**src/rtl/yolo_axi_pkg.sv**
```systemverilog
// Shared AXI constants and FSM state type for the YOLO AXI read arbiter.
package yolo_axi_pkg;

  localparam logic [1:0] AXI_BURST_INCR    = 2'b01;
  localparam logic [1:0] AXI_RESP_OKAY     = 2'b00;
  localparam logic [3:0] AXI_CACHE_DEFAULT = 4'b0011;

  typedef enum logic [1:0] {
    IDLE = 2'd0,
    ADDR = 2'd1,
    DATA = 2'd2
  } rd_arb_state_e;

  // Index width that stays legal for a single requester.
  function automatic int unsigned idx_width(int unsigned n);
    return (n > 1) ? $clog2(n) : 1;
  endfunction

endpackage

```
**src/rtl/yolo_rr_pick.sv**
```systemverilog
// Combinational requester pick: round-robin from last_grant_i + 1, or fixed lowest-index
// priority when YOLO_RD_ARB_FIXED_PRIO_EN is defined.
module yolo_rr_pick #(
  parameter int unsigned N_REQ = 4,
  parameter int unsigned IW    = 2
) (
  input  logic [N_REQ-1:0] req_i,
  input  logic [IW-1:0]    last_grant_i,
  output logic [N_REQ-1:0] gnt_o,
  output logic [IW-1:0]    idx_o,
  output logic             any_o
);

`ifdef YOLO_RD_ARB_FIXED_PRIO_EN
  logic unused_last_grant;
  assign unused_last_grant = ^last_grant_i;

  always_comb begin
    logic found;
    found = 1'b0;
    gnt_o = '0;
    idx_o = '0;
    for (int unsigned i = 0; i < N_REQ; i++) begin
      if (!found && req_i[i]) begin
        found    = 1'b1;
        gnt_o[i] = 1'b1;
        idx_o    = IW'(i);
      end
    end
    any_o = found;
  end
`else
  always_comb begin
    logic        found;
    int unsigned k;
    found = 1'b0;
    k     = 0;
    gnt_o = '0;
    idx_o = '0;
    // Walk last_grant+1 .. last_grant+N_REQ, wrapping past N_REQ-1 back to 0.
    for (int unsigned i = 1; i <= N_REQ; i++) begin
      k = (32'(last_grant_i) + i) % N_REQ;
      if (!found && req_i[k]) begin
        found    = 1'b1;
        gnt_o[k] = 1'b1;
        idx_o    = IW'(k);
      end
    end
    any_o = found;
  end
`endif

endmodule

```
**src/rtl/yolo_axi_rd_arb.sv**
```systemverilog
// Shares one AXI4 read master among N_REQ loaders, one INCR burst outstanding at a time.
// Define YOLO_RD_ARB_FIXED_PRIO_EN for fixed lowest-index priority instead of round-robin.
module yolo_axi_rd_arb
  import yolo_axi_pkg::*;
#(
  parameter int unsigned  N_REQ = 4,
  parameter int unsigned  A     = 32,
  parameter int unsigned  D     = 32,
  parameter int unsigned  I     = 4,
  parameter int unsigned  L     = 8,
  localparam int unsigned GW    = idx_width(N_REQ)
) (
  input  logic               clk,
  input  logic               rstn,
  input  logic [N_REQ-1:0]   req_valid,
  output logic [N_REQ-1:0]   req_ready,
  input  logic [N_REQ*A-1:0] req_addr,
  input  logic [N_REQ*L-1:0] req_len,
  output logic [D-1:0]       rd_data,
  output logic [N_REQ-1:0]   rd_valid,
  output logic               rd_last,
  input  logic [N_REQ-1:0]   rd_ready,
  output logic               M_ARVALID,
  input  logic               M_ARREADY,
  output logic [A-1:0]       M_ARADDR,
  output logic [I-1:0]       M_ARID,
  output logic [L-1:0]       M_ARLEN,
  output logic [2:0]         M_ARSIZE,
  output logic [1:0]         M_ARBURST,
  output logic               M_ARLOCK,
  output logic [3:0]         M_ARCACHE,
  output logic [2:0]         M_ARPROT,
  input  logic               M_RVALID,
  output logic               M_RREADY,
  input  logic [D-1:0]       M_RDATA,
  input  logic [I-1:0]       M_RID,
  input  logic [1:0]         M_RRESP,
  input  logic               M_RLAST,
  output logic               busy,
  output logic [GW-1:0]      grant_id,
  output logic               rd_err
);

  localparam logic [2:0] AR_SIZE = 3'($clog2(D / 8));

  rd_arb_state_e    state_q, state_d;
  logic [GW-1:0]    last_grant_q;
  logic [A-1:0]     addr_q, sel_addr;
  logic [L-1:0]     len_q, sel_len;
  logic [N_REQ-1:0] pick_gnt, owner_oh, rd_valid_q;
  logic [GW-1:0]    pick_idx;
  logic             pick_any;
  logic [D-1:0]     rd_data_q;
  logic             rd_last_q, last_seen_q, rd_err_q;
  logic [I-1:0]     ar_id;
  logic             ar_valid, grant_en, out_consume, out_free, r_ready, r_hs, r_bad;

  yolo_rr_pick #(
    .N_REQ (N_REQ),
    .IW    (GW)
  ) u_pick (
    .req_i        (req_valid),
    .last_grant_i (last_grant_q),
    .gnt_o        (pick_gnt),
    .idx_o        (pick_idx),
    .any_o        (pick_any)
  );

  always_comb begin
    sel_addr = '0;
    sel_len  = '0;
    owner_oh = '0;
    ar_id    = '0;
    for (int unsigned k = 0; k < N_REQ; k++) begin
      if (pick_idx == GW'(k)) begin
        sel_addr = req_addr[k*A +: A];
        sel_len  = req_len[k*L +: L];
      end
    end
    owner_oh[last_grant_q] = 1'b1;
    ar_id[GW-1:0]          = last_grant_q;
  end

  always_comb begin
    ar_valid    = (state_q == ADDR);
    grant_en    = (state_q == IDLE) && pick_any;
    out_consume = |(rd_valid_q & rd_ready);
    out_free    = ~|rd_valid_q || out_consume;
    // last_seen_q blocks a stray beat between RLAST and the client taking it.
    r_ready     = (state_q == DATA) && !last_seen_q && rd_ready[last_grant_q] && out_free;
    r_hs        = M_RVALID && r_ready;
    r_bad       = (M_RRESP != AXI_RESP_OKAY) || (M_RID != ar_id);
  end

  always_comb begin
    state_d = state_q;
    case (state_q)
      IDLE: if (pick_any) state_d = ADDR;
      ADDR: if (M_ARREADY) state_d = DATA;
      DATA: if (out_consume && rd_last_q) state_d = IDLE;
      default: state_d = IDLE;
    endcase
  end

  always_ff @(posedge clk or negedge rstn) begin
    if (!rstn) begin
      state_q <= IDLE;
    end else begin
      state_q <= state_d;
    end
  end

  always_ff @(posedge clk or negedge rstn) begin
    if (!rstn) begin
      last_grant_q <= GW'(N_REQ - 1);
      addr_q       <= '0;
      len_q        <= '0;
    end else if (grant_en) begin
      last_grant_q <= pick_idx;
      addr_q       <= sel_addr;
      len_q        <= sel_len;
    end
  end

  always_ff @(posedge clk or negedge rstn) begin
    if (!rstn) begin
      rd_data_q   <= '0;
      rd_valid_q  <= '0;
      rd_last_q   <= 1'b0;
      last_seen_q <= 1'b0;
      rd_err_q    <= 1'b0;
    end else begin
      if (r_hs) begin
        rd_data_q  <= M_RDATA;
        rd_valid_q <= owner_oh;
        rd_last_q  <= M_RLAST;
      end else if (out_consume) begin
        rd_valid_q <= '0;
        rd_last_q  <= 1'b0;
      end
      if (grant_en) begin
        last_seen_q <= 1'b0;
      end else if (r_hs && M_RLAST) begin
        last_seen_q <= 1'b1;
      end
      if (r_hs && r_bad) begin
        rd_err_q <= 1'b1;
      end
    end
  end

  // Constant AR fields are only driven alongside ARVALID so the port idles at zero.
  assign req_ready = (state_q == IDLE) ? pick_gnt : '0;
  assign M_ARVALID = ar_valid;
  assign M_ARADDR  = addr_q;
  assign M_ARID    = ar_valid ? ar_id : '0;
  assign M_ARLEN   = len_q;
  assign M_ARSIZE  = ar_valid ? AR_SIZE : '0;
  assign M_ARBURST = ar_valid ? AXI_BURST_INCR : '0;
  assign M_ARLOCK  = 1'b0;
  assign M_ARCACHE = ar_valid ? AXI_CACHE_DEFAULT : '0;
  assign M_ARPROT  = 3'b000;
  assign M_RREADY  = r_ready;
  assign rd_data   = rd_data_q;
  assign rd_valid  = rd_valid_q;
  assign rd_last   = rd_last_q;
  assign busy      = (state_q != IDLE);
  assign grant_id  = last_grant_q;
  assign rd_err    = rd_err_q;

endmodule

```
**config.mk**
```make
export PLATFORM = asap7
export DESIGN_NAME = yolo_axi_rd_arb
export DESIGN_NICKNAME = d
export VERILOG_FILES = /design/src/rtl/yolo_axi_pkg.sv /design/src/rtl/yolo_rr_pick.sv /design/src/rtl/yolo_axi_rd_arb.sv
export SDC_FILE = /design/constraint.sdc
export NUM_CORES = 1
export LEC_CHECK = 0
export BUFFER_PORTS_ARGS = -buffer_cell BUFx2_ASAP7_75t_R
export CAP_MARGIN = 10
export CORE_MARGIN = 1.5
export CORE_UTILIZATION = 29
export CORNER = WC
export DETAILED_ROUTE_END_ITERATION = 16
export SYNTH_ARGS = -nofsm -noshare
export SYNTH_HDL_FRONTEND = slang
export SYNTH_SLANG_ARGS = --single-unit
```
**constraint.sdc**
```tcl
# times in ps, capacitances in fF
create_clock -name clk -period 440 [get_ports clk]
set_clock_uncertainty 20 [all_clocks]
set_input_delay 66 -clock clk [delete_from_list [all_inputs] [get_ports clk]]
set_output_delay 66 -clock clk [all_outputs]
set_load 1 [all_outputs]
```
# --- Yosys cells after proc, flatten, opt, wreduce, memory -nomap -nowiden ---
# Cells that the tools add are included.
word_totals:
  regBits: 83
  input_bits: 211
  output_inout_bits: 104
op_classes:
  n_addsub: 4
  n_lt_le_gt_ge: 10
  n_eq_ne: 9
  mux: 55
  bitwise_logic: 4
  n_reduce_logical: 32
ops:
  columns: ["op", "count"]
  rows:
  - ["$mux 32", 4]
  - ["$mux 8", 4]
  - ["$mux 4", 7]
  - ["$mux 2", 10]
  - ["$mux 1", 19]
  - ["$logic_and 1x1->1", 16]
  - ["$lt 2x3->1 const B", 5]
  - ["$or 4x4->4", 3]
  - ["$bmux 1 s2", 5]
  - ["$demux 1 s2", 5]
  - ["$ge 2x1->1 const B", 5]
  - ["$reduce_bool 2->1", 4]
  - ["$reduce_or 4->1", 2]
  - ["$eq 2x2->1 const B", 3]
  - ["$pmux 2 s3", 1]
  - ["$logic_not 1->1", 5]
  - ["$add 2x1->2 const B", 2]
  - ["$add 2x2->2 const B", 2]
  - ["$and 4x4->4", 1]
  - ["$eq 2x1->1 const B", 2]
  - ["$logic_not 2->1", 2]
  - ["$ne 2x2->1 const B", 2]
  - ["$ne 4x2->1", 1]
  - ["$reduce_and 3->1", 1]
  - ["other kinds (2)", 3]

# --- Depth between registers and ports, before layout ---
# Gate-level depths: netlist of run 1.
logic_depth:
  depth_word: 18
  ltp_mapped: 9

# --- Modules after synthesis ---
# From an unflattened synthesis of run 1, not the netlist that was laid out.
unflattened:
  hier_cells: 594
  hier_area_um2: 77.318
by_module_without_submodules:
  columns: ["mod", "instances", "cells_per_inst", "area_per_inst_um2", "seq_area_each_um2"]
  rows:
  - ["yolo_axi_rd_arb", 1, 559, 73.687, 31.464]
  - ["yolo_rr_pick", 1, 35, 3.630, 0.000]

# --- Worst setup path before layout of run 1 ---
# Ideal clock, no wire load.
synth_path:
  path_type: "register -> register"
  startpoint: "register last_grant_q[1] (netlist: grant_id[1])"
  endpoint: "register rd_last_q (netlist: rd_last)"
  setup_ps: 36.7
  arrival_time_ps: 436.1
  path_slack_ps: -52.8
  path_stages_with_launch: 10
  path_cell_list: "DFFASRHQNx1 -> BUFx6f -> AND2x2 -> AO21x1 -> OA211x2 -> OA211x2 -> BUFx6f -> BUFx12f -> OR3x1 -> NAND2x1"
synth_between:
  elab_chain_len: 6
synth_rtl:
  columns: ["item", "line", "text"]
  rows:
  - ["start: declaration", "yolo_axi_rd_arb.sv:47", "logic [GW-1:0] last_grant_q;"]
  - ["start signal: assignment", "yolo_axi_rd_arb.sv:115", "last_grant_q <= GW'(N_REQ - 1);"]
  - ["start signal: assignment", "yolo_axi_rd_arb.sv:119", "last_grant_q <= pick_idx;"]
  - ["$bmux 1 s2 *", "yolo_axi_rd_arb.sv:90", "r_ready = (state_q == DATA) && !last_seen_q && rd_ready[last_grant_q] && out_free;"]
  - ["$mux 1 (not written as such) *", "yolo_axi_rd_arb.sv:90", null]
  - ["$logic_and 1x1->1 * (2 in a row)", "yolo_axi_rd_arb.sv:90", null]
  - ["$logic_and 1x1->1 *", "yolo_axi_rd_arb.sv:91", "r_hs = M_RVALID && r_ready;"]
  - ["$mux 1 / $reduce_bool 2->1 (equally long branches)", null, null]
  - ["end signal: assignment", "yolo_axi_rd_arb.sv:129", "rd_last_q <= 1'b0;"]
  - ["end signal: assignment", "yolo_axi_rd_arb.sv:136", "rd_last_q <= M_RLAST;"]
  - ["end signal: assignment", "yolo_axi_rd_arb.sv:139", "rd_last_q <= 1'b0;"]
  - ["end: declaration", "yolo_axi_rd_arb.sv:54", "logic rd_last_q, last_seen_q, rd_err_q;"]
# Mark *: on every way between the ends. The rest lies on a longest branch, timed or not. The select of a mux whose other input is x is not followed.
# A chain may end at the register's enable or synchronous reset.

# --- Final worst setup path of run 1 ---
layout_path:
  startpoint: "register last_grant_q[1] (netlist: grant_id[1])"
  endpoint: "output port req_ready[1]"
layout_between:
  elab_chain_len: 14
layout_rtl:
  columns: ["item", "line", "text"]
  rows:
  - ["branches (longest 12 deep; another with $lt 2x3->1)", null, null]
  - ["$mux 4 *", "yolo_rr_pick.sv:43", "if (!found && req_i[k]) begin"]
  - ["$mux 4 *", "yolo_axi_rd_arb.sv:153", "assign req_ready = (state_q == IDLE) ? pick_gnt : '0;"]
  - ["end: declaration", "yolo_axi_rd_arb.sv:16", "output logic [N_REQ-1:0] req_ready,"]
# Mark *: on every way between the ends. The select of a mux whose other input is x is not followed.

==> results of run 1 <==
routing by layer:
metal / wire [µm] / track usage / vias to the layer above / share of wire
M1: - / - / 3041 / -
M2: 1010 / 0.173 / 4229 / 0.35
M3: 1290 / 0.163 / 583 / 0.45
M4: 307 / 0.0367 / 217 / 0.11
M5: 252 / 0.0480 / 0 / 0.088
M6: 0 / 0 / 0 / 0
M7: 0 / 0 / - / 0
power by group through the flow:
stage | logic, mW | registers, mW | clock network, mW
2_1_floorplan | 0.539 | 0.367 | 0
3_3_place_gp | 0.763 | 0.374 | 0
3_5_place_dp | 0.766 | 0.374 | 0
4_1_cts | 0.853 | 0.368 | 0.113
5_1_grt | 0.952 | 0.382 | 0.118
6_report | 0.906 | 0.377 | 0.110
final timing paths:
path	from	end	slack [ps]	depth (start not counted)
max in group asynchronous	rstn	M_ARADDR[31]	240	5
hold / removal	M_RLAST	rd_last	8	4
setup / recovery	grant_id[1]	req_ready[1]	-105	6
setup reg to reg	grant_id[1]	rd_data[2]	-90	9
hold reg to reg	last_seen_q	last_seen_q	63	1
min in group asynchronous	rstn	grant_id[1]	10	4
repair_timing:
item,CTS,global route
resized for setup,63,76
pin swaps,12,24
hold buffers,107,5
setup buffers,21,11
endpoints found under the setup margin,91,93
hold endpoints to repair,90,5
gates cloned,8,10
flip-flops by register name, summed over array words and instances, names as in the netlist:
name and cells:
M_ARADDR 32, rd_valid 4, state_q 2, rd_data 32, grant_id 2, last_seen_q 1, rd_err 1, rd_last 1
M_ARLEN 8
per-stage QoR:
stage               instances   util  hold slack [ps]  cell area [µm²]  power [mW]
CTS                      1238  0.464            0.366              123        1.33
finish                   1262  0.484             8.49              128        1.39
global route             1262  0.484            0.874              128        1.45
floorplan                 669      -             3.16             82.6       0.906
global placement         1087  0.411             63.5              109        1.14
detailed placement       1087  0.411             64.1              109        1.14
logic make-up after synthesis:
logic type             synth area share
buffers and inverters             0.119
AND/OR/NAND/NOR                   0.191
flip-flops                        0.402
other                           0.00112
XOR/XNOR                        0.00410
AO/OA/AOI/OAI                     0.282
Yosys cell counts (2+ instances only):
cell	count	area, µm²
AO22x1	3	0.394
NAND2x1	25	2.19
AND4x1	41	4.18
INVx2	2	0.117
BUFx3	6	0.525
OA211x2	4	0.467
AO21x1	61	5.34
OR3x1	4	0.350
AO32x1	7	0.816
AND2x2	27	2.36
OA21x2	8	0.816
BUFx2	60	4.37
INVx1	86	3.76
OAI21x1	2	0.233
DFFASRHQNx1	83	31.5
OA22x2	20	2.92
BUFx6f	2	0.292
XNOR2x2	2	0.321
OA31x2	20	4.37
AND3x1	28	2.45
AO221x1	41	5.98
NOR2x1	34	2.97
cell type report:
cell class	count	area share
clock buffers	10	0.00852
clock inverters	6	0.00761
inverters	88	0.0306
multi-input cells	336	0.306
flip-flops and latches	83	0.245
well taps	120	0.0273
tie cells	94	0.0320
repair buffers	525	0.343
worst reg2reg max path: cells and delay by family, from the launching register on:
kind | cells | stage delay, ps
flops | 1 | 122
compound gates | 4 | 195
buf+inv | 3 | 119
simple gates | 2 | 47
==> summary.md, run 1 <==
| Metric | Value |
|---|---|
| Final Hold Viols | `0` |
| Std cell rows | `60` |
| Drc violations | `0` |
| YS warnings | `1` |
| WS Path Type | `reg -> out` |
| CTS tree | `done` |
| # fillers | `1383` |
| Final wirelength | `2860 µm` |
| Number of global-route vias before repair | `7564` |
| Setup violations, final | `87` |
| Post-synthesis cell count | `577` |
| Max-cap check violation count | `0` |
| Fin nets | `1348` |
| Switching power | `0.520 mW` |
| CTS root buf | `BUFx4` |
| Worst EP arrival | `459 ps` |
| Worst-path cell chain | `BUFx3, OA211x2, OR3x1, OA21x2, AND3x1, BUFx3` |
| Highest net fanout along the worst path | `4` |
| Via count | `8070` |
| Clock Tree Buf Depth | `2` |
| Avg WL per Cell | `2.26 µm` |
| Most used cell, CP | `BUFx3` |
| Max Freq | `1840 MHz` |
| Drt pass-1 iters | `4` |
| Core area | `265 µm²` |
| Fraction of registers with async set/reset | `1.00` |
| CP Capture Type | `output port` |
| Slew Limit Headroom | `0.319` |
| Worst vdd ir | `0.00443 V` |
| Die width | `19.4 µm` |
| Most common cell after layout, fill and taps aside | `BUFx2` |
| Gr usage total | `0.0853` |
| Worst path bufs/invs | `2` |
| Yosys reg bits | `83` |
| Worst path required time | `354 ps` |
| Crit start category | `register` |
| Largest net degree at the start of global routing | `37` |
| Gate power share | `0.651` |
| # port buffers | `303` |
| TritonCTS buffer count | `9` |
| Clock share of power | `0.079` |
| Post-Synthesis Cell Area | `78.2 µm²` |
| Avg Cell Area, Syn | `0.136 µm²` |
| Final GP Congestion | `0.551` |
| I/O pins | `315` |
| Ant. Diodes | `0` |
| Unique masters post-synth | `33` |
| Violated checks | `negative setup slack` |
| Sw Share | `0.373` |
| Cell class contributing the biggest share of worst-path delay | `flip-flops` |
| Place WS | `-56.7 ps` |
| Sequential share of power | `0.270` |
| Final Max Tran Viols | `0` |
| Crit-path max cell delay | `122 ps` |
| Seq/Total Area, Yosys | `0.402` |
| HP Class | `in -> reg` |
| Setup slack after layout | `-105 ps` |
| Run status | `finished, violations left` |
| Least-Margin Pin Slew | `218 ps` |
| Vias per cell | `6.39` |
| Layout cell share with drive strength beyond 1 | `0.574` |
| Multi-input gate area | `39.3 µm²` |
| Post-synth top flop | `DFFASRHQNx1` |
| Overflow after GRT | `0` |
| RSZ-0062 raised after global routing | `yes` |
| H-tree levels | `3` |
| Most frequent cells in the layout | `BUFx2, INVx1, DFFASRHQNx1, TIEHIx1, AO21x1` |
| Chip height | `19.4 µm` |
| Area growth from synthesis to layout | `64.1%` |
| Reg clk slew, reported paths | `42 ps` |
| CTS sink cnt | `83` |
| Clock Latency Late Sink | `96 ps` |
| Crit path time final | `545 ps` |
| Period utilization | `1.24` |
| Iteration-0 DRC count of the detailed router | `124` |
| P_leak | `1410 nW` |
| Register area | `31.5 µm²` |
| Post-DRT Antenna Nets | `0` |
| Die ar. | `377 µm²` |
| First-pass GRT wire length | `4130 µm` |
| CP max-delay cell | `DFFASRHQNx1` |
| Post-DP HPWL | `2070 µm` |
| Internal power | `0.872 mW` |
| Starting Density | `0.295` |
| Setup TNS | `-6455 ps` |
| Pwr Density | `10900 mW/mm²` |
Note: power is estimated with default switching activity, not from simulation.
==> run 2: changes to the inputs <==
--- a/config.mk
+++ b/config.mk
@@ -13,4 +13,6 @@
 export DETAILED_ROUTE_END_ITERATION = 16
 export SYNTH_ARGS = -nofsm -noshare
 export SYNTH_HDL_FRONTEND = slang
+export SYNTH_HIERARCHICAL = 1
+export SYNTH_MINIMUM_KEEP_SIZE = 0
 export SYNTH_SLANG_ARGS = --single-unit
==> summary.md, run 2 <==
| Metric | Value |
|---|---|
| Most common cell after layout, fill and taps aside | `BUFx2` |
| Final Hold Viols | `0` |
| Drt pass-1 iters | `4` |
| Setup violations, final | `85` |
| P_leak | `1290 nW` |
| Die ar. | `374 µm²` |
| Post-DRT Antenna Nets | `0` |
| CTS tree | `done` |
| Yosys reg bits | `83` |
| Worst EP arrival | `600 ps` |
| Largest family of logic cells by synthesized area | `compound AO/OA/AOI/OAI gates` |
| Die width | `19.3 µm` |
| Final Max Tran Viols | `0` |
| Highest net fanout along the worst path | `26` |
| HP Class | `in -> async` |
| Fin nets | `1259` |
| Post-synthesis cell count | `594` |
| Worst path required time | `510 ps` |
| Seq/Total Area, Yosys | `0.407` |
| Iteration-0 DRC count of the detailed router | `193` |
| Least-Margin Pin Slew | `225 ps` |
| Period utilization | `1.20` |
| Max Freq | `1890 MHz` |
| Via count | `7334` |
| Final Power | `1.30 mW` |
| Avg Cell Area, Syn | `0.130 µm²` |
| Yosys top cell by area | `DFFASRHQNx1` |
| Area share of the largest cell type after synthesis | `0.407` |
| Top-count cell post-synth | `INVx1` |
| Pwr Density | `11200 mW/mm²` |
| TritonCTS buffer count | `9` |
| Chip height | `19.3 µm` |
| Run status | `finished, violations left` |
| Avg WL per Cell | `2.23 µm` |
| Hold WS | `9.44 ps` |
| Gr usage total | `0.0802` |
| Startpoint of the worst-slack reg-to-reg timing path | `grant_id[1]` |
| Reg clk slew, reported paths | `42 ps` |
| Drc violations | `0` |
| Starting Density | `0.293` |
| Layout cell share with drive strength beyond 1 | `0.557` |
| Post-DP HPWL | `1990 µm` |
| # port buffers | `303` |
| Clock Tree Buf Depth | `2` |
| Setup slack after layout | `-89.8 ps` |
| RSZ-0062 raised after global routing | `yes` |
| Final GP Congestion | `0.551` |
| YS warnings | `33` |
| Final wirelength | `2620 µm` |
| Number of global-route vias before repair | `6821` |
| Worst vdd ir | `0.00403 V` |
| Ant. Diodes | `0` |
| Area growth from synthesis to layout | `50.0%` |
| Crit start category | `register` |
| Flop2flop setup slack | `-90 ps` |
| Slew Limit Headroom | `0.298` |
| Simple-gate portion of the synthesized area | `0.167` |
| Crit path time final | `530 ps` |
| Post-Synthesis Cell Area | `77.3 µm²` |
| CTS root buf | `BUFx4` |
| Core area | `264 µm²` |
| Vias per cell | `6.25` |
| Area share of fa/ha/maj cells after synthesis | `0` |
| Synth top cells by count | `INVx1, AO21x1, DFFASRHQNx1` |
| Max-cap check violation count | `0` |
| Reg-to-reg endpoint | `M_ARLEN[3]` |
| Post-synth top flop | `DFFASRHQNx1` |
| CTS sink cnt | `83` |
| WS Path Type | `reg -> reg` |
| Largest net degree at the start of global routing | `37` |
| XOR/XNOR Fraction of Synth Area | `0.00415` |
| Top cells by area, synth | `DFFASRHQNx1, AO21x1, AO222x2` |
| Clock Latency Late Sink | `96 ps` |
| I/O pins | `315` |
| Fraction of registers with async set/reset | `1.00` |
| Violated checks | `negative setup slack` |
| Std cell rows | `60` |
| CP Capture Type | `register` |
| Compound-Gate Fraction of Synth Area | `0.282` |
| Overflow after GRT | `0` |
| H-tree levels | `3` |
| First-pass GRT wire length | `3740 µm` |
| Most frequent cells in the layout | `BUFx2, INVx1, AO21x1` |
| Unique masters post-synth | `33` |
| Worst reg-to-reg path cell count | `10` |
| Crit path from | `grant_id[1]` |
| CP Capture Point | `M_ARLEN[3]` |
-- run 2: metal layers --
metal / wire length (µm) / up-vias / GRT usage
M1: - / 2814 / -
M2: 902 / 3760 / 0.169
M3: 1070 / 553 / 0.135
M4: 373 / 203 / 0.0468
M5: 274 / 2 / 0.0504
M6: 0 / 2 / 0
M7: 0 / - / 0
-- run 2: worst min path at each step --
stage | startpoint | end | slack, ps
finish | rstn | grant_id[1] | 9
global route | req_addr[99] | M_ARADDR[3] | 5
CTS | M_RLAST | last_seen_q | 3
detailed placement | rd_err | rd_err | 81
global placement | rd_err | rd_err | 79
floorplan | rstn | grant_id[0] | 3
-- run 2: cell type report --
class,count,area [µm²]
Clock buffer,10,1.12
Clock inverter,6,0.583
Fill cell,1374,148
Inverter,102,4.67
Multi-Input combinational cell,339,35.9
Sequential cell,83,31.5
Tap cell,120,3.50
Tie cell,94,4.11
Timing Repair Buffer,419,34.6
-- run 2: worst max-delay path, cell delays in order, from the launching register on --
cell         delay [ps]
DFFASRHQNx1         106
INVx2                29
BUFx6f               30
OAI21x1              15
AO21x1               33
OA211x2              76
BUFx12f              47
AND2x2               37
AO21x1               32
AO222x2              59
AO21x1               33
-- run 2: through the flow --
stage               worst slack, ps  setup TNS, ps  std cells  utilization  area (µm²)
detailed placement            -67.7          -2581       1088        0.402         106
global placement              -66.6          -2489       1088        0.402         106
CTS                           -89.0          -4646       1160        0.431         114
floorplan                      -122          -4788        686            -        83.6
finish                        -89.8          -4901       1173        0.439         116
global route                   -103          -5916       1173        0.439         116
-- run 2: cell families (layout without fill, tap and decap cells) --
group                  after synthesis  count (layout)
AO/OA/AOI/OAI                      191             191
buffers and inverters              171             537
AND/OR/NAND/NOR                    145             146
flip-flops                          83              83
other                                2              94
XOR/XNOR                             2               2
-- run 2: power by group --
part | switching, mW | total [mW] | leakage [nW] | internal, mW
clock | 0.0672 | 0.110 | 29.0 | 0.0430
combinational | 0.381 | 0.850 | 1070 | 0.468
sequential | 0.0430 | 0.340 | 187 | 0.297
-- run 2: timing repair --
action                                  CTS  global route
hold buffers                             41             1
resized for setup                        57            29
endpoints found under the setup margin   88            92
setup buffers                            10            12
gates cloned                              5             5
pin swaps                                 6             4
hold endpoints to repair                 71             1
==> run 3: changes to the inputs <==
--- a/config.mk
+++ b/config.mk
@@ -10,9 +10,8 @@
 export CORE_MARGIN = 1.5
 export CORE_UTILIZATION = 29
 export CORNER = WC
+export CTS_BUF_LIST = BUFx8_ASAP7_75t_R
 export DETAILED_ROUTE_END_ITERATION = 16
 export SYNTH_ARGS = -nofsm -noshare
 export SYNTH_HDL_FRONTEND = slang
-export SYNTH_HIERARCHICAL = 1
-export SYNTH_MINIMUM_KEEP_SIZE = 0
 export SYNTH_SLANG_ARGS = --single-unit
==> summary.md, run 3 (synthesis gave the netlist of run 1 again) <==
| Metric | Value |
|---|---|
| Crit start category | `register` |
| Ant. Diodes | `0` |
| Drc violations | `0` |
| Area growth from synthesis to layout | `53.2%` |
| RSZ-0062 raised after global routing | `yes` |
| Gr usage total | `0.0839` |
| CTS sink cnt | `83` |
| Highest net fanout along the worst path | `6` |
| Number of global-route vias before repair | `7158` |
| Worst path bufs/invs | `3` |
| Period utilization | `1.20` |
| # fillers | `1416` |
| WS Path Type | `reg -> reg` |
| Overflow after GRT | `0` |
| Multi-input gate area | `38.1 µm²` |
| Core area | `265 µm²` |
| Max-cap check violation count | `0` |
| Via count | `7596` |
| HP Class | `in -> reg` |
| Max Freq | `1890 MHz` |
| CTS root buf | `BUFx8` |
| Die ar. | `377 µm²` |
| Final Power | `1.36 mW` |
| Layout cell share with drive strength beyond 1 | `0.517` |
| Most frequent cells in the layout | `BUFx2, INVx1, DFFASRHQNx1, TIEHIx1, AO21x1` |
| # port buffers | `303` |
| Pwr Density | `11400 mW/mm²` |
| Cell class contributing the biggest share of worst-path delay | `compound AO/OA/AOI/OAI gates` |
| Worst vdd ir | `0.00402 V` |
| Fin nets | `1258` |
| Worst EP arrival | `561 ps` |
| Starting Density | `0.295` |
| Register area | `31.5 µm²` |
| Chip height | `19.4 µm` |
| Die width | `19.4 µm` |
| Final Hold Viols | `0` |
| CTS tree | `done` |
| Clock Latency Late Sink | `78 ps` |
| Least-Margin Pin Slew | `146 ps` |
| Slew Limit Headroom | `0.542` |
| Worst-path cell chain | `BUFx3, BUFx3, AND2x2, AO211x2, OA211x2, OA211x2, BUFx6f, OR3x1, NAND2x1` |
| Placed cell area | `109 µm²` |
| Clock Tree Buf Depth | `2` |
| Post-DRT Antenna Nets | `0` |
| H-tree levels | `3` |
| CP max-delay cell | `DFFASRHQNx1` |
| Crit-path max cell delay | `96 ps` |
| Final wirelength | `2730 µm` |
| Final GP Congestion | `0.551` |
| Std cell rows | `60` |
| Most common cell after layout, fill and taps aside | `BUFx2` |
| P_leak | `1240 nW` |
| First-pass GRT wire length | `4040 µm` |
| CP Capture Type | `register` |
| Final Max Tran Viols | `0` |
| Run status | `finished, violations left` |
| Setup slack after layout | `-88.0 ps` |
| Vias per cell | `6.48` |
| Avg WL per Cell | `2.33 µm` |
| Reg clk slew, reported paths | `27 ps` |
| Post-DP HPWL | `2070 µm` |
| Crit path time final | `528 ps` |
| Iteration-0 DRC count of the detailed router | `179` |
| I/O pins | `315` |
| Drt pass-1 iters | `4` |
| Final Cell Area | `120 µm²` |
| Setup violations, final | `83` |
| TritonCTS buffer count | `9` |
| Worst path required time | `473 ps` |
| Largest net degree at the start of global routing | `37` |
| Violated checks | `negative setup slack` |
[run 3: path summary, 6_finish.rpt]
| check | cells after the start | start | slack, ps | endpoint |
|---|---|---|---|---|
| hold reg to reg | 1 | last_seen_q | 63 | last_seen_q |
| setup / recovery | 9 | grant_id[1] | -88 | rd_last |
| setup reg to reg | 9 | grant_id[1] | -88 | rd_last |
| hold / removal | 3 | M_RLAST | 4 | rd_last |
| min in group asynchronous | 2 | rstn | 12 | rd_data[26] |
| max in group asynchronous | 3 | rstn | 248 | M_ARADDR[10] |
[run 3: area by class of cell]
class | instances | share of cell area
clock inverters | 6 | 0.00815
flip-flops and latches | 83 | 0.263
multi-input cells | 335 | 0.318
inverters | 88 | 0.0326
well taps | 120 | 0.0292
repair buffers | 436 | 0.300
clock buffers | 10 | 0.0146
tie cells | 94 | 0.0343
[run 3: tightest hold or removal path, delay by kind of cell]
kind	cells	cell delay (ps)
buffers and inverters	1	26
AND/OR/NAND/NOR	2	33
[run 3: power by group]
group / total (mW) / internal (mW) / switching, mW
Combinational: 0.854 / 0.479 / 0.375
Clock: 0.137 / 0.0667 / 0.0703
Sequential: 0.369 / 0.315 / 0.0534
Total: 1.36 / 0.861 / 0.498
[run 3: repair_timing]
| item | 4_1_cts | 5_1_grt |
|---|---|---|
| setup buffers | 22 | 1 |
| hold endpoints to repair | 65 | 0 |
| setup endpoints to repair | 91 | 90 |
| hold buffers | 34 | 0 |
| cloned | 13 | 1 |
| pin swaps | 29 | 20 |
| resized for setup | 74 | 13 |
[run 3: layer usage]
layer / wire length (µm) / vias to the layer above / global-route usage
M1: - / 2858 / -
M2: 982 / 3930 / 0.173
M3: 1190 / 592 / 0.155
M4: 306 / 216 / 0.0406
M5: 255 / 0 / 0.0464
M6: 0 / 0 / 0
M7: 0 / - / 0
[run 3: stage by stage]
stage	hold WS, ps	worst slack (ps)	cells	setup TNS (ps)	utilization
floorplan	3.16	-50.9	669	-2687	-
global placement	63.5	-51.4	1087	-3355	0.411
detailed placement	64.1	-56.7	1087	-3670	0.411
CTS	1.63	-83.9	1171	-5310	0.449
global route	1.03	-98.5	1172	-6537	0.452
finish	4.15	-88.0	1172	-5508	0.452
